==> src/rtl/mem_rd_data_align.sv <==
// mem_rd_data_align: load-side data path between Execute and the data-memory
// read port. Accepts one load, issues one or two word-aligned reads (two when
// the access crosses a word boundary), then extracts, merges and sign/zero
// extends the returned bytes into a writeback value held until accepted.
module mem_rd_data_align #(
   parameter int ADDR_WIDTH = 32,
   parameter int DATA_WIDTH = 32,
   parameter int TAG_WIDTH  = 5
) (
   input  logic                  clock,
   input  logic                  reset,
   input  logic                  ld_valid,
   output logic                  ld_ready,
   input  logic [ADDR_WIDTH-1:0] ld_addr,
   input  logic [1:0]            ld_size,
   input  logic                  ld_signed,
   input  logic [TAG_WIDTH-1:0]  ld_rd,
   output logic                  mem_req_valid,
   input  logic                  mem_req_ready,
   output logic [ADDR_WIDTH-1:0] mem_req_addr,
   input  logic                  mem_rsp_valid,
   input  logic [DATA_WIDTH-1:0] mem_rsp_data,
   output logic                  wb_valid,
   input  logic                  wb_ready,
   output logic [DATA_WIDTH-1:0] wb_data,
   output logic [TAG_WIDTH-1:0]  wb_rd,
   output logic                  busy
);

   typedef enum logic [2:0] {
      S_IDLE,
      S_REQ0,
      S_WAIT0,
      S_REQ1,
      S_WAIT1,
      S_DONE
   } state_e;

   state_e                  state_q;
   logic                    ld_ready_q;
   logic                    busy_q;
   logic                    mem_req_valid_q;
   logic [ADDR_WIDTH-1:0]   mem_req_addr_q;
   logic                    wb_valid_q;
   logic [DATA_WIDTH-1:0]   wb_data_q;
   logic [TAG_WIDTH-1:0]    wb_rd_q;

   // Captured load attributes and the first returned word (pure data, no reset).
   logic [1:0]              off_q;
   logic [1:0]              size_q;
   logic                    signed_q;
   logic [TAG_WIDTH-1:0]    rd_q;
   logic                    split_q;
   logic [DATA_WIDTH-1:0]   word0_q;

   logic                    split_d;
   logic [DATA_WIDTH-1:0]   wb_data_d;

   // A half crosses a word only at offset 3; a word crosses at any nonzero offset.
   function automatic logic is_split(input logic [1:0] off, input logic [1:0] size);
      case (size)
         2'b00:   is_split = 1'b0;
         2'b01:   is_split = (off == 2'b11);
         default: is_split = (off != 2'b00);
      endcase
   endfunction

   // Shift the {word1,word0} pair down to the addressed byte, then extend.
   function automatic logic [DATA_WIDTH-1:0] extract(input logic [2*DATA_WIDTH-1:0] pair,
                                                     input logic [1:0] off,
                                                     input logic [1:0] size,
                                                     input logic       sgn);
      logic [DATA_WIDTH-1:0] win;
      win = DATA_WIDTH'(pair >> {off, 3'b000});
      case (size)
         2'b00:   extract = {{(DATA_WIDTH-8){sgn & win[7]}}, win[7:0]};
         2'b01:   extract = {{(DATA_WIDTH-16){sgn & win[15]}}, win[15:0]};
         default: extract = win;
      endcase
   endfunction

   // Split decision for the incoming load and the writeback value formed from
   // the response arriving this cycle (word1 is zero for a single-word load).
   always_comb begin
      split_d = is_split(ld_addr[1:0], ld_size);
      if (state_q == S_WAIT1) begin
         wb_data_d = extract({mem_rsp_data, word0_q}, off_q, size_q, signed_q);
      end else begin
         wb_data_d = extract({{DATA_WIDTH{1'b0}}, mem_rsp_data}, off_q, size_q, signed_q);
      end
   end

   // Load sequencer: all outputs are registered and change only on state entry/exit.
   always_ff @(posedge clock) begin
      if (reset) begin
         state_q         <= S_IDLE;
         ld_ready_q      <= 1'b0;
         busy_q          <= 1'b0;
         mem_req_valid_q <= 1'b0;
         mem_req_addr_q  <= '0;
         wb_valid_q      <= 1'b0;
         wb_data_q       <= '0;
         wb_rd_q         <= '0;
      end else begin
         case (state_q)
            S_IDLE: begin
               ld_ready_q <= 1'b1;
               if (ld_valid && ld_ready_q) begin
                  off_q           <= ld_addr[1:0];
                  size_q          <= ld_size;
                  signed_q        <= ld_signed;
                  rd_q            <= ld_rd;
                  split_q         <= split_d;
                  mem_req_valid_q <= 1'b1;
                  mem_req_addr_q  <= {ld_addr[ADDR_WIDTH-1:2], 2'b00};
                  ld_ready_q      <= 1'b0;
                  busy_q          <= 1'b1;
                  state_q         <= S_REQ0;
               end
            end
            S_REQ0: begin
               if (mem_req_ready) begin
                  mem_req_valid_q <= 1'b0;
                  state_q         <= S_WAIT0;
               end
            end
            S_WAIT0: begin
               if (mem_rsp_valid) begin
                  word0_q <= mem_rsp_data;
                  if (split_q) begin
                     // Second word follows the first; address wraps at the top of memory.
                     mem_req_valid_q <= 1'b1;
                     mem_req_addr_q  <= mem_req_addr_q + ADDR_WIDTH'(4);
                     state_q         <= S_REQ1;
                  end else begin
                     wb_valid_q <= 1'b1;
                     wb_data_q  <= wb_data_d;
                     wb_rd_q    <= rd_q;
                     state_q    <= S_DONE;
                  end
               end
            end
            S_REQ1: begin
               if (mem_req_ready) begin
                  mem_req_valid_q <= 1'b0;
                  state_q         <= S_WAIT1;
               end
            end
            S_WAIT1: begin
               if (mem_rsp_valid) begin
                  wb_valid_q <= 1'b1;
                  wb_data_q  <= wb_data_d;
                  wb_rd_q    <= rd_q;
                  state_q    <= S_DONE;
               end
            end
            S_DONE: begin
               if (wb_ready) begin
                  wb_valid_q <= 1'b0;
                  busy_q     <= 1'b0;
                  ld_ready_q <= 1'b1;
                  state_q    <= S_IDLE;
               end
            end
            default: begin
               state_q <= S_IDLE;
            end
         endcase
      end
   end

   assign ld_ready      = ld_ready_q;
   assign busy          = busy_q;
   assign mem_req_valid = mem_req_valid_q;
   assign mem_req_addr  = mem_req_addr_q;
   assign wb_valid      = wb_valid_q;
   assign wb_data       = wb_data_q;
   assign wb_rd         = wb_rd_q;

endmodule

==> config.mk <==
export PLATFORM = ihp-sg13g2
export DESIGN_NAME = mem_rd_data_align
export DESIGN_NICKNAME = d
export VERILOG_FILES = /design/src/rtl/mem_rd_data_align.sv
export SDC_FILE = /design/constraint.sdc
export NUM_CORES = 1
export LEC_CHECK = 0
export BUFFER_PORTS_ARGS = -buffer_cell sg13g2_buf_2
export CAP_MARGIN = 25
export CORE_MARGIN = 20
export CORE_UTILIZATION = 40
export DETAILED_ROUTE_END_ITERATION = 7
export GPL_TIMING_DRIVEN = 0
export PLACE_DENSITY = 0.7
export SYNTH_ARGS = -nofsm -noshare
export SYNTH_HDL_FRONTEND = slang
export SYNTH_SLANG_ARGS = --single-unit
==> constraint.sdc <==
create_clock -name clock -period 3.51 [get_ports clock]
set_clock_uncertainty 0.05 [all_clocks]
set_input_delay 1.053 -clock clock [delete_from_list [all_inputs] [get_ports clock]]
set_output_delay 1.053 -clock clock [all_outputs]
set_load 0.02 [all_outputs]
==> results.tsv, run 1 <==
metric	value	unit
p_sw_frac	0.262	
wl_metal2	18700	um
path_depth	9	
holdPathStages	2	
io_pins	151	
clock_latency	0.39	ns
tap_cells	0	
grt_max_degree	17	
globalplace.congestion	0.559	
syn_area	0.0135	sq mm
drcViolationCount	0	
gr-usage-all-layers	0.0984	
grt_pass1_wl	55800	um
die_y	224	um
numPortBuffers	145	
cp_slowest_stage_delay	0.28	ns
ys_ff_latch	117	
dr.max_layer_used	Metal5	
antenna_found_initial	0	
dr.first_iter.drc_count	517	
areaGrowthSynthToFinish	30.5	%
hold_path.class	flop to flop	
leakagePower	1050	nW
path_clk_slew	0.02	ns
p_sw	0.00163	W
die_w	224	um
tightest_slew	0.439	ns
start_kind	primary input	
die-area	0.0500	sq mm
critical-path-top-delay-family	buffers and inverters	
hold_buffers	0	
fin_crit_sh	0.657	
comb_power_share	0.295	
tritoncts	built	
worst-r2r-cell-count	11	
detail-route-antenna-nets	0	
arrival	2.48	ns
grt_overflow	0	
utilization	0.540	
drv_fanout	1	
wirelength	37100	um
htree_levels	5	
seqPwrFrac	0.397	
clkPwrFrac	0.308	
metal3_length	15700	um
drt-pass1-iter-count	5	
slew_headroom	0.825	
fin_ws	1.20	ns
power_density	353	mW/mm^2
nets	1215	
cp-end-kind	flop	
hold_violations	0	
cp_max_fo	8	
fmax	433	MHz
fin_crit	2.31	ns
row_count	47	
via_per_inst	6.37	
crit_slowest_cell	nor3_2	
cts_buffers	49	
crit_chain	buf_1 > nor2b_1 > nand2_1 > buf_2 > buf_1 > nor3_2 > buf_2 > buf_1 > a221oi_1	
wl_metal4	2680	um
cp_common_cell	buf_1	
dp_slack	0.848	ns
dp_hpwl	29700	um
drive_gt1_frac	0.193	
diodes	0	
wl_per_cell	32.4	um
maxCapViolCount	0	
rsz0062_at_grt	no	
initial_core_util	0.414	
violations	fanout limit	
vias	7295	
ys.flop_type	dfrbpq_1	
yosysWarningCount	1	
p_int	0.00458	W
worstPathRequired	3.68	ns
yosysUniqueCellTypes	34	
cts_root_buf	buf_8	
maxSlewViolCount	0	
coreArea	0.0326	sq mm
cts_buffer_depth	3	
syn_area_per_cell	17.5	sq um
run_status	complete, but fails checks	
cts_setup_buffers	0	
synth-seq-area-share	0.425	
setup_viol	0	
first_global_vias	7553	
tns	0	ns
cts.sinks	117	
cts_resized	0	
worst-path-buf-inv	5	
synthCells	771	
critPathKind	primary input to flop	
peakVddDrop	2.97	mV
-- cells in the mapped netlist, types with 3 or more instances --
cell / n / area, sq um
o21ai_1: 77 / 699
nor2b_1: 6 / 54.4
buf_2: 17 / 154
nor3_1: 21 / 191
a22oi_1: 26 / 282
dfrbpq_1: 117 / 5730
or3_1: 5 / 63.5
nand2b_1: 17 / 154
nand2_1: 69 / 501
inv_1: 16 / 87.1
mux4_1: 39 / 1490
nor4_1: 13 / 142
and2_1: 11 / 99.8
a221oi_1: 19 / 276
nand3_1: 47 / 426
a21oi_1: 46 / 417
a21o_1: 18 / 229
and4_1: 3 / 43.5
mux2_1: 67 / 1220
and3_1: 4 / 50.8
nand3b_1: 6 / 76.2
buf_1: 64 / 464
nor2_1: 34 / 247
nand4_1: 13 / 142
-- cell usage in the layout (no fill, tap or decap), types with 18 or more instances in the layout --
cell type | Yosys | layout
buf_2 | 17 | 162
buf_1 | 64 | 117
dfrbpq_1 | 117 | 117
tiehi | 1 | 117
o21ai_1 | 77 | 77
nand2_1 | 69 | 69
mux2_1 | 67 | 67
nand3_1 | 47 | 47
a21oi_1 | 46 | 46
mux4_1 | 39 | 39
buf_8 | 2 | 35
nor2_1 | 34 | 34
inv_1 | 16 | 27
a22oi_1 | 26 | 26
nor3_1 | 21 | 21
a221oi_1 | 19 | 19
a21o_1 | 18 | 18
-- layout make-up --
class | instances | area [sq um]
Tie cell | 119 | 864
Sequential cell | 117 | 5730
Timing Repair Buffer | 198 | 1700
Inverter | 16 | 87.1
Multi-Input combinational cell | 551 | 6950
Fill cell | 1810 | 15000
Clock inverter | 11 | 59.9
Buffer | 85 | 695
Clock buffer | 49 | 1500
-- sequential cells by signal (all words and copies together) (netlist names) --
signal and count:
wb_data 32, word0_q 32, mem_req_addr 30, rd_q 5
wb_rd 5, state_q 3, off_q 2, size_q 2
busy 1, ld_ready 1, mem_req_valid 1, signed_q 1
split_q 1, wb_valid 1
-- layer usage --
| metal | up-vias | GRT usage |
|---|---|---|
| Metal1 | 3621 | - |
| Metal2 | 3368 | 0.251 |
| Metal3 | 299 | 0.147 |
| Metal4 | 7 | 0.00749 |
| Metal5 | - | 0 |
-- cells by family after synthesis --
logic type	Yosys count	synth area share
AOI/OAI and AO/OA	186	0.141
buffers and inverters	101	0.0580
and+or+nand+nor	258	0.173
DFF	117	0.425
other	2	0.00108
muxes	107	0.202
-- power by group through the flow --
stage | Sequential, W | Combinational, W | Clock [W]
floorplan | 0.00246 | 0.00128 | 0
global placement | 0.00246 | 0.00170 | 0
detailed placement | 0.00247 | 0.00180 | 0
CTS | 0.00246 | 0.00182 | 0.00192
global route | 0.00250 | 0.00197 | 0.00200
finish | 0.00246 | 0.00183 | 0.00191
-- tightest hold or removal path: cells and delay by family (launching register included) --
kind	cells	cell delay, ns
and+or+nand+nor	1	0.04
AOI/OAI and AO/OA	1	0.04
DFF	1	0.17
-- stage by stage --
stage | hold slack (ns) | cells | total power, W | area, sq um
4_1_cts | 0.235 | 1146 | 0.00620 | 17600
6_report | 0.233 | 1146 | 0.00621 | 17600
5_1_grt | 0.248 | 1146 | 0.00646 | 17600
3_3_place_gp | 0.223 | 1033 | 0.00416 | 15600
3_5_place_dp | 0.229 | 1086 | 0.00428 | 16000
2_1_floorplan | 0.223 | 888 | 0.00374 | 14300
-- worst paths after layout --
check	endpoint	start	slack, ns
setup / recovery	wb_data[26]	mem_rsp_valid	1.20
hold / removal	wb_data[15]	wb_data[15]	0.23
setup reg to reg	wb_data[6]	off_q[0]	1.42
hold reg to reg	wb_data[15]	wb_data[15]	0.23
No activity file was read; power rests on OpenSTA's default activity.
==> inputs of run 2 (changes only) <==
==> constraint.sdc (replaced) <==
create_clock -name clock -period 2.2 [get_ports clock]
set_clock_uncertainty 0.05 [all_clocks]
set_input_delay 0.66 -clock clock [delete_from_list [all_inputs] [get_ports clock]]
set_output_delay 0.66 -clock clock [all_outputs]
set_load 0.02 [all_outputs]
==> results.tsv, run 2 (synthesis gave the netlist of run 1 again) <==
metric	value	unit
antenna_found_initial	0	
holdWs	0.232	ns
vias	7349	
rrSetupSlack	0.15	ns
cp-end-kind	flop	
power_density	563	mW/mm^2
r2r_start	off_q[1]	
cp_slowest_stage_delay	0.33	ns
die-area	0.0500	sq mm
critPathKind	flop to flop	
dr.first_iter.drc_count	469	
fin_crit	2.05	ns
numPortBuffers	145	
maxSlewViolCount	0	
die_y	224	um
tightest_slew	0.436	ns
wl_per_cell	32.4	um
cts.sinks	117	
worstPathRequired	2.40	ns
tritoncts	built	
arrival	2.25	ns
diodes	0	
reg2reg_to	wb_data[14]	
most-common-layout-cells	buf_2 (163), buf_1 (117), dfrbpq_1 (117), tiehi (117), o21ai_1 (77)	
htree_levels	5	
cts_buffers	49	
hold_path.class	flop to flop	
drt-pass1-iter-count	5	
clock_latency	0.39	ns
die_w	224	um
via_per_inst	6.41	
p_total	0.00992	W
fmax	488	MHz
drcViolationCount	0	
fin_crit_sh	0.931	
dpl_cell_area	0.0160	sq mm
areaGrowthSynthToFinish	30.6	%
setup_viol	0	
drv_fanout	1	
cp_common_cell	buf_1	
gr-usage-all-layers	0.0984	
final_common_cell	buf_2	
initial_core_util	0.414	
detail-route-antenna-nets	0	
tns	0	ns
path_clk_slew	0.02	ns
slew_headroom	0.826	
grt_max_degree	17	
globalplace.congestion	0.559	
cts_buffer_depth	3	
holdPathStages	2	
row_count	47	
maxCapViolCount	0	
first_global_vias	7553	
worst-r2r-cell-count	9	
crit_slowest_cell	buf_1	
nets	1216	
endpoint	wb_data[14]	
crit_start	off_q[1]	
io_pins	151	
leakagePower	1050	nW
coreArea	0.0326	sq mm
run_status	complete, but fails checks	
peakVddDrop	4.74	mV
grt_pass1_wl	55800	um
hold_buffers	0	
drive_gt1_frac	0.194	
tap_cells	0	
wirelength	37200	um
cts_root_buf	buf_8	
rsz0062_at_grt	no	
start_kind	flop	
hold_violations	0	
cp_max_fo	8	
crit_chain	buf_2 > buf_1 > buf_2 > buf_1 > buf_1 > buf_1 > mux4_1 > o21ai_1 > o21ai_1	
dp_hpwl	29700	um
grt_overflow	0	
violations	fanout limit	
finalInstanceArea	0.0176	sq mm
run 2: changes by cell type in the layout (fill, tap and decap cells not counted):
| cell | previous run | this run |
|---|---|---|
| buf_2 | 162 | 163 |
| nand2_1 | 69 | 68 |
| nand2_2 | 0 | 1 |
run 2: worst min-delay path by stage:
stage / slack (ns) / start / endpoint
2_1_floorplan: 0.22 / rd_q[0] / wb_rd[0]
3_3_place_gp: 0.22 / wb_data[8] / wb_data[8]
3_5_place_dp: 0.23 / wb_data[13] / wb_data[13]
4_1_cts: 0.24 / wb_data[13] / wb_data[13]
5_1_grt: 0.25 / wb_data[13] / wb_data[13]
6_report: 0.23 / wb_data[15] / wb_data[15]
run 2: layout make-up:
type,instances,area (sq um)
clock inverters,11,59.9
repair buffers,199,1710
fillers,1809,15000
tie cells,119,864
plain buffers,85,695
flip-flops and latches,117,5730
clock buffers,49,1500
inverters,16,87.1
multi-input cells,551,6960
run 2: what timing repair did:
item	4_1_cts	5_1_grt
setup buffers	0	1
resized for setup	0	2
endpoints found under the setup margin	0	29
run 2: metal layers:
| layer | up-vias | share of wire | routed length (um) | track usage |
|---|---|---|---|---|
| Metal3 | 317 | 0.42 | 15700 | 0.147 |
| Metal5 | - | 0.0018 | 68 | 0 |
| Metal2 | 3391 | 0.50 | 18600 | 0.251 |
| Metal1 | 3628 | - | - | - |
| Metal4 | 13 | 0.076 | 2810 | 0.00749 |
run 2: worst max-delay path: cells and delay by family (launching register included):
| family | cells | cell delay [ns] |
|---|---|---|
| muxes | 1 | 0.21 |
| buffers and inverters | 6 | 1.25 |
| AOI/OAI and AO/OA | 2 | 0.23 |
| DFF | 1 | 0.17 |
run 2: through the flow:
step	utilization	setup slack, ns	cells
after floorplan	-	0.461	888
after global placement	0.480	0.0974	1033
after detailed placement	0.492	-0.0686	1086
after CTS	0.540	0.114	1146
after global routing	0.541	0.0159	1147
final	0.541	0.151	1147
run 2: report_power, final:
group / total (W) / internal (W) / switching (W)
Sequential: 0.00393 / 0.00364 / 0.000294
Combinational: 0.00293 / 0.00150 / 0.00143
Clock: 0.00305 / 0.00217 / 0.000885
Total: 0.00992 / 0.00731 / 0.00261
==> inputs of run 3 (changes only) <==
--- a/config.mk
+++ b/config.mk
@@ -10,8 +10,9 @@
 export CORE_MARGIN = 20
 export CORE_UTILIZATION = 40
 export DETAILED_ROUTE_END_ITERATION = 7
-export GPL_TIMING_DRIVEN = 0
+export GPL_TIMING_DRIVEN = 1
 export PLACE_DENSITY = 0.7
+export SLEW_MARGIN = 5
 export SYNTH_ARGS = -nofsm -noshare
 export SYNTH_HDL_FRONTEND = slang
 export SYNTH_SLANG_ARGS = --single-unit
==> constraint.sdc (replaced) <==
create_clock -name clock -period 2.2 [get_ports clock]
set_clock_uncertainty 0.05 [all_clocks]
set_input_delay 0.66 -clock clock [delete_from_list [all_inputs] [get_ports clock]]
set_output_delay 0.66 -clock clock [all_outputs]
set_load 0.01 [all_outputs]
==> results.tsv, run 3 (synthesis gave the netlist of run 1 again) <==
metric	value	unit
slew_headroom	0.833	
start_kind	flop	
p_int	0.00724	W
numPortBuffers	148	
arrival	1.90	ns
hold_buffers	0	
antenna_found_initial	0	
tns	0	ns
seqPwrFrac	0.415	
globalplace.congestion	0.557	
grt_pass1_wl	49200	um
dr.first_iter.drc_count	342	
cp-end-kind	flop	
drv_fanout	1	
cts_buffers	49	
cts_setup_buffers	0	
die-area	0.0500	sq mm
nets	1167	
power_density	559	mW/mm^2
areaGrowthSynthToFinish	27.6	%
holdWs	0.228	ns
tap_cells	0	
rsz0062_at_grt	no	
p_sw	0.00237	W
crit_start	off_q[0]	
row_count	47	
run_status	complete, but fails checks	
r2r_start	off_q[0]	
initial_core_util	0.414	
clock_latency	0.37	ns
maxSlewViolCount	0	
cts_root_buf	buf_8	
comb_power_share	0.271	
wl_per_cell	29.3	um
p_sw_frac	0.247	
fin_crit_sh	0.781	
fmax	582	MHz
hold_path.class	flop to flop	
path_clk_slew	0.02	ns
cts_buffer_depth	3	
worstPathRequired	2.38	ns
peakVddDrop	7.85	mV
drcViolationCount	0	
htree_levels	5	
tightest_slew	0.418	ns
leakagePower	1060	nW
cts.sinks	117	
drt-pass1-iter-count	5	
die_y	224	um
most-common-layout-cells	buf_2 (154), dfrbpq_1 (117), tiehi (117)	
final_common_cell	buf_2	
die_w	224	um
critPathKind	flop to flop	
detail-route-antenna-nets	0	
hold_violations	0	
cp_max_fo	8	
first_global_vias	7144	
diodes	0	
vias	6797	
tritoncts	built	
grt_overflow	0	
via_per_inst	6.19	
fin_crit	1.72	ns
setup_viol	0	
wirelength	32200	um
io_pins	151	
clkPwrFrac	0.314	
drive_gt1_frac	0.191	
dp_hpwl	25500	um
violations	fanout limit	
hold_start	wb_data[12]	
maxCapViolCount	0	
cts_resized	0	
gr-usage-all-layers	0.0846	
grt_max_degree	17	
coreArea	0.0326	sq mm
[run 3: worst max-delay path: stages (launching register included)]
cell and delay [ns]:
dfrbpq_1 0.29, buf_1 0.26, buf_1 0.38, mux4_1 0.33, a22oi_1 0.18, o21ai_1 0.09
[run 3: final cells by class]
class | instances | area, sq um
tie | 119 | 864
sequential | 117 | 5730
fill | 1845 | 15400
multi-input combinational | 551 | 6950
clock inverter | 11 | 59.9
inverter | 16 | 87.1
timing repair buffer | 235 | 2000
clock buffer | 49 | 1500
[run 3: worst paths after layout]
check / slack (ns) / endpoint / cells past startpoint
min: 0.23 / wb_data[12] / 2
max: 0.48 / wb_data[5] / 5
max reg2reg: 0.48 / wb_data[5] / 5
min reg2reg: 0.23 / wb_data[12] / 2
[run 3: per-stage QoR]
stage          utilization  total power, W  cell area [sq um]  setup slack, ns  instances
4_1_cts              0.528         0.00962              17200            0.485       1098
5_1_grt              0.528          0.0100              17200            0.400       1098
3_5_place_dp         0.480         0.00657              15600            0.268       1038
2_1_floorplan            -         0.00591              14300            0.461        888
6_report             0.528         0.00961              17200            0.481       1098
3_3_place_gp         0.480         0.00652              15600            0.287       1038
[run 3: power by group through the flow]
stage	clock (W)	sequential, W	combinational [W]
finish	0.00302	0.00399	0.00261
global route	0.00316	0.00404	0.00280
global placement	0	0.00399	0.00253
detailed placement	0	0.00401	0.00257
floorplan	0	0.00388	0.00203
CTS	0.00304	0.00399	0.00259
[run 3: routing by layer]
layer   wire, um  vias up  global-route usage  part of all wire
Metal1         -     3512                   -                 -
Metal2     17000     3152               0.207              0.53
Metal3     14500      133               0.137              0.45
Metal4       731        0             0.00148             0.023
Metal5         0        -                   0                 0
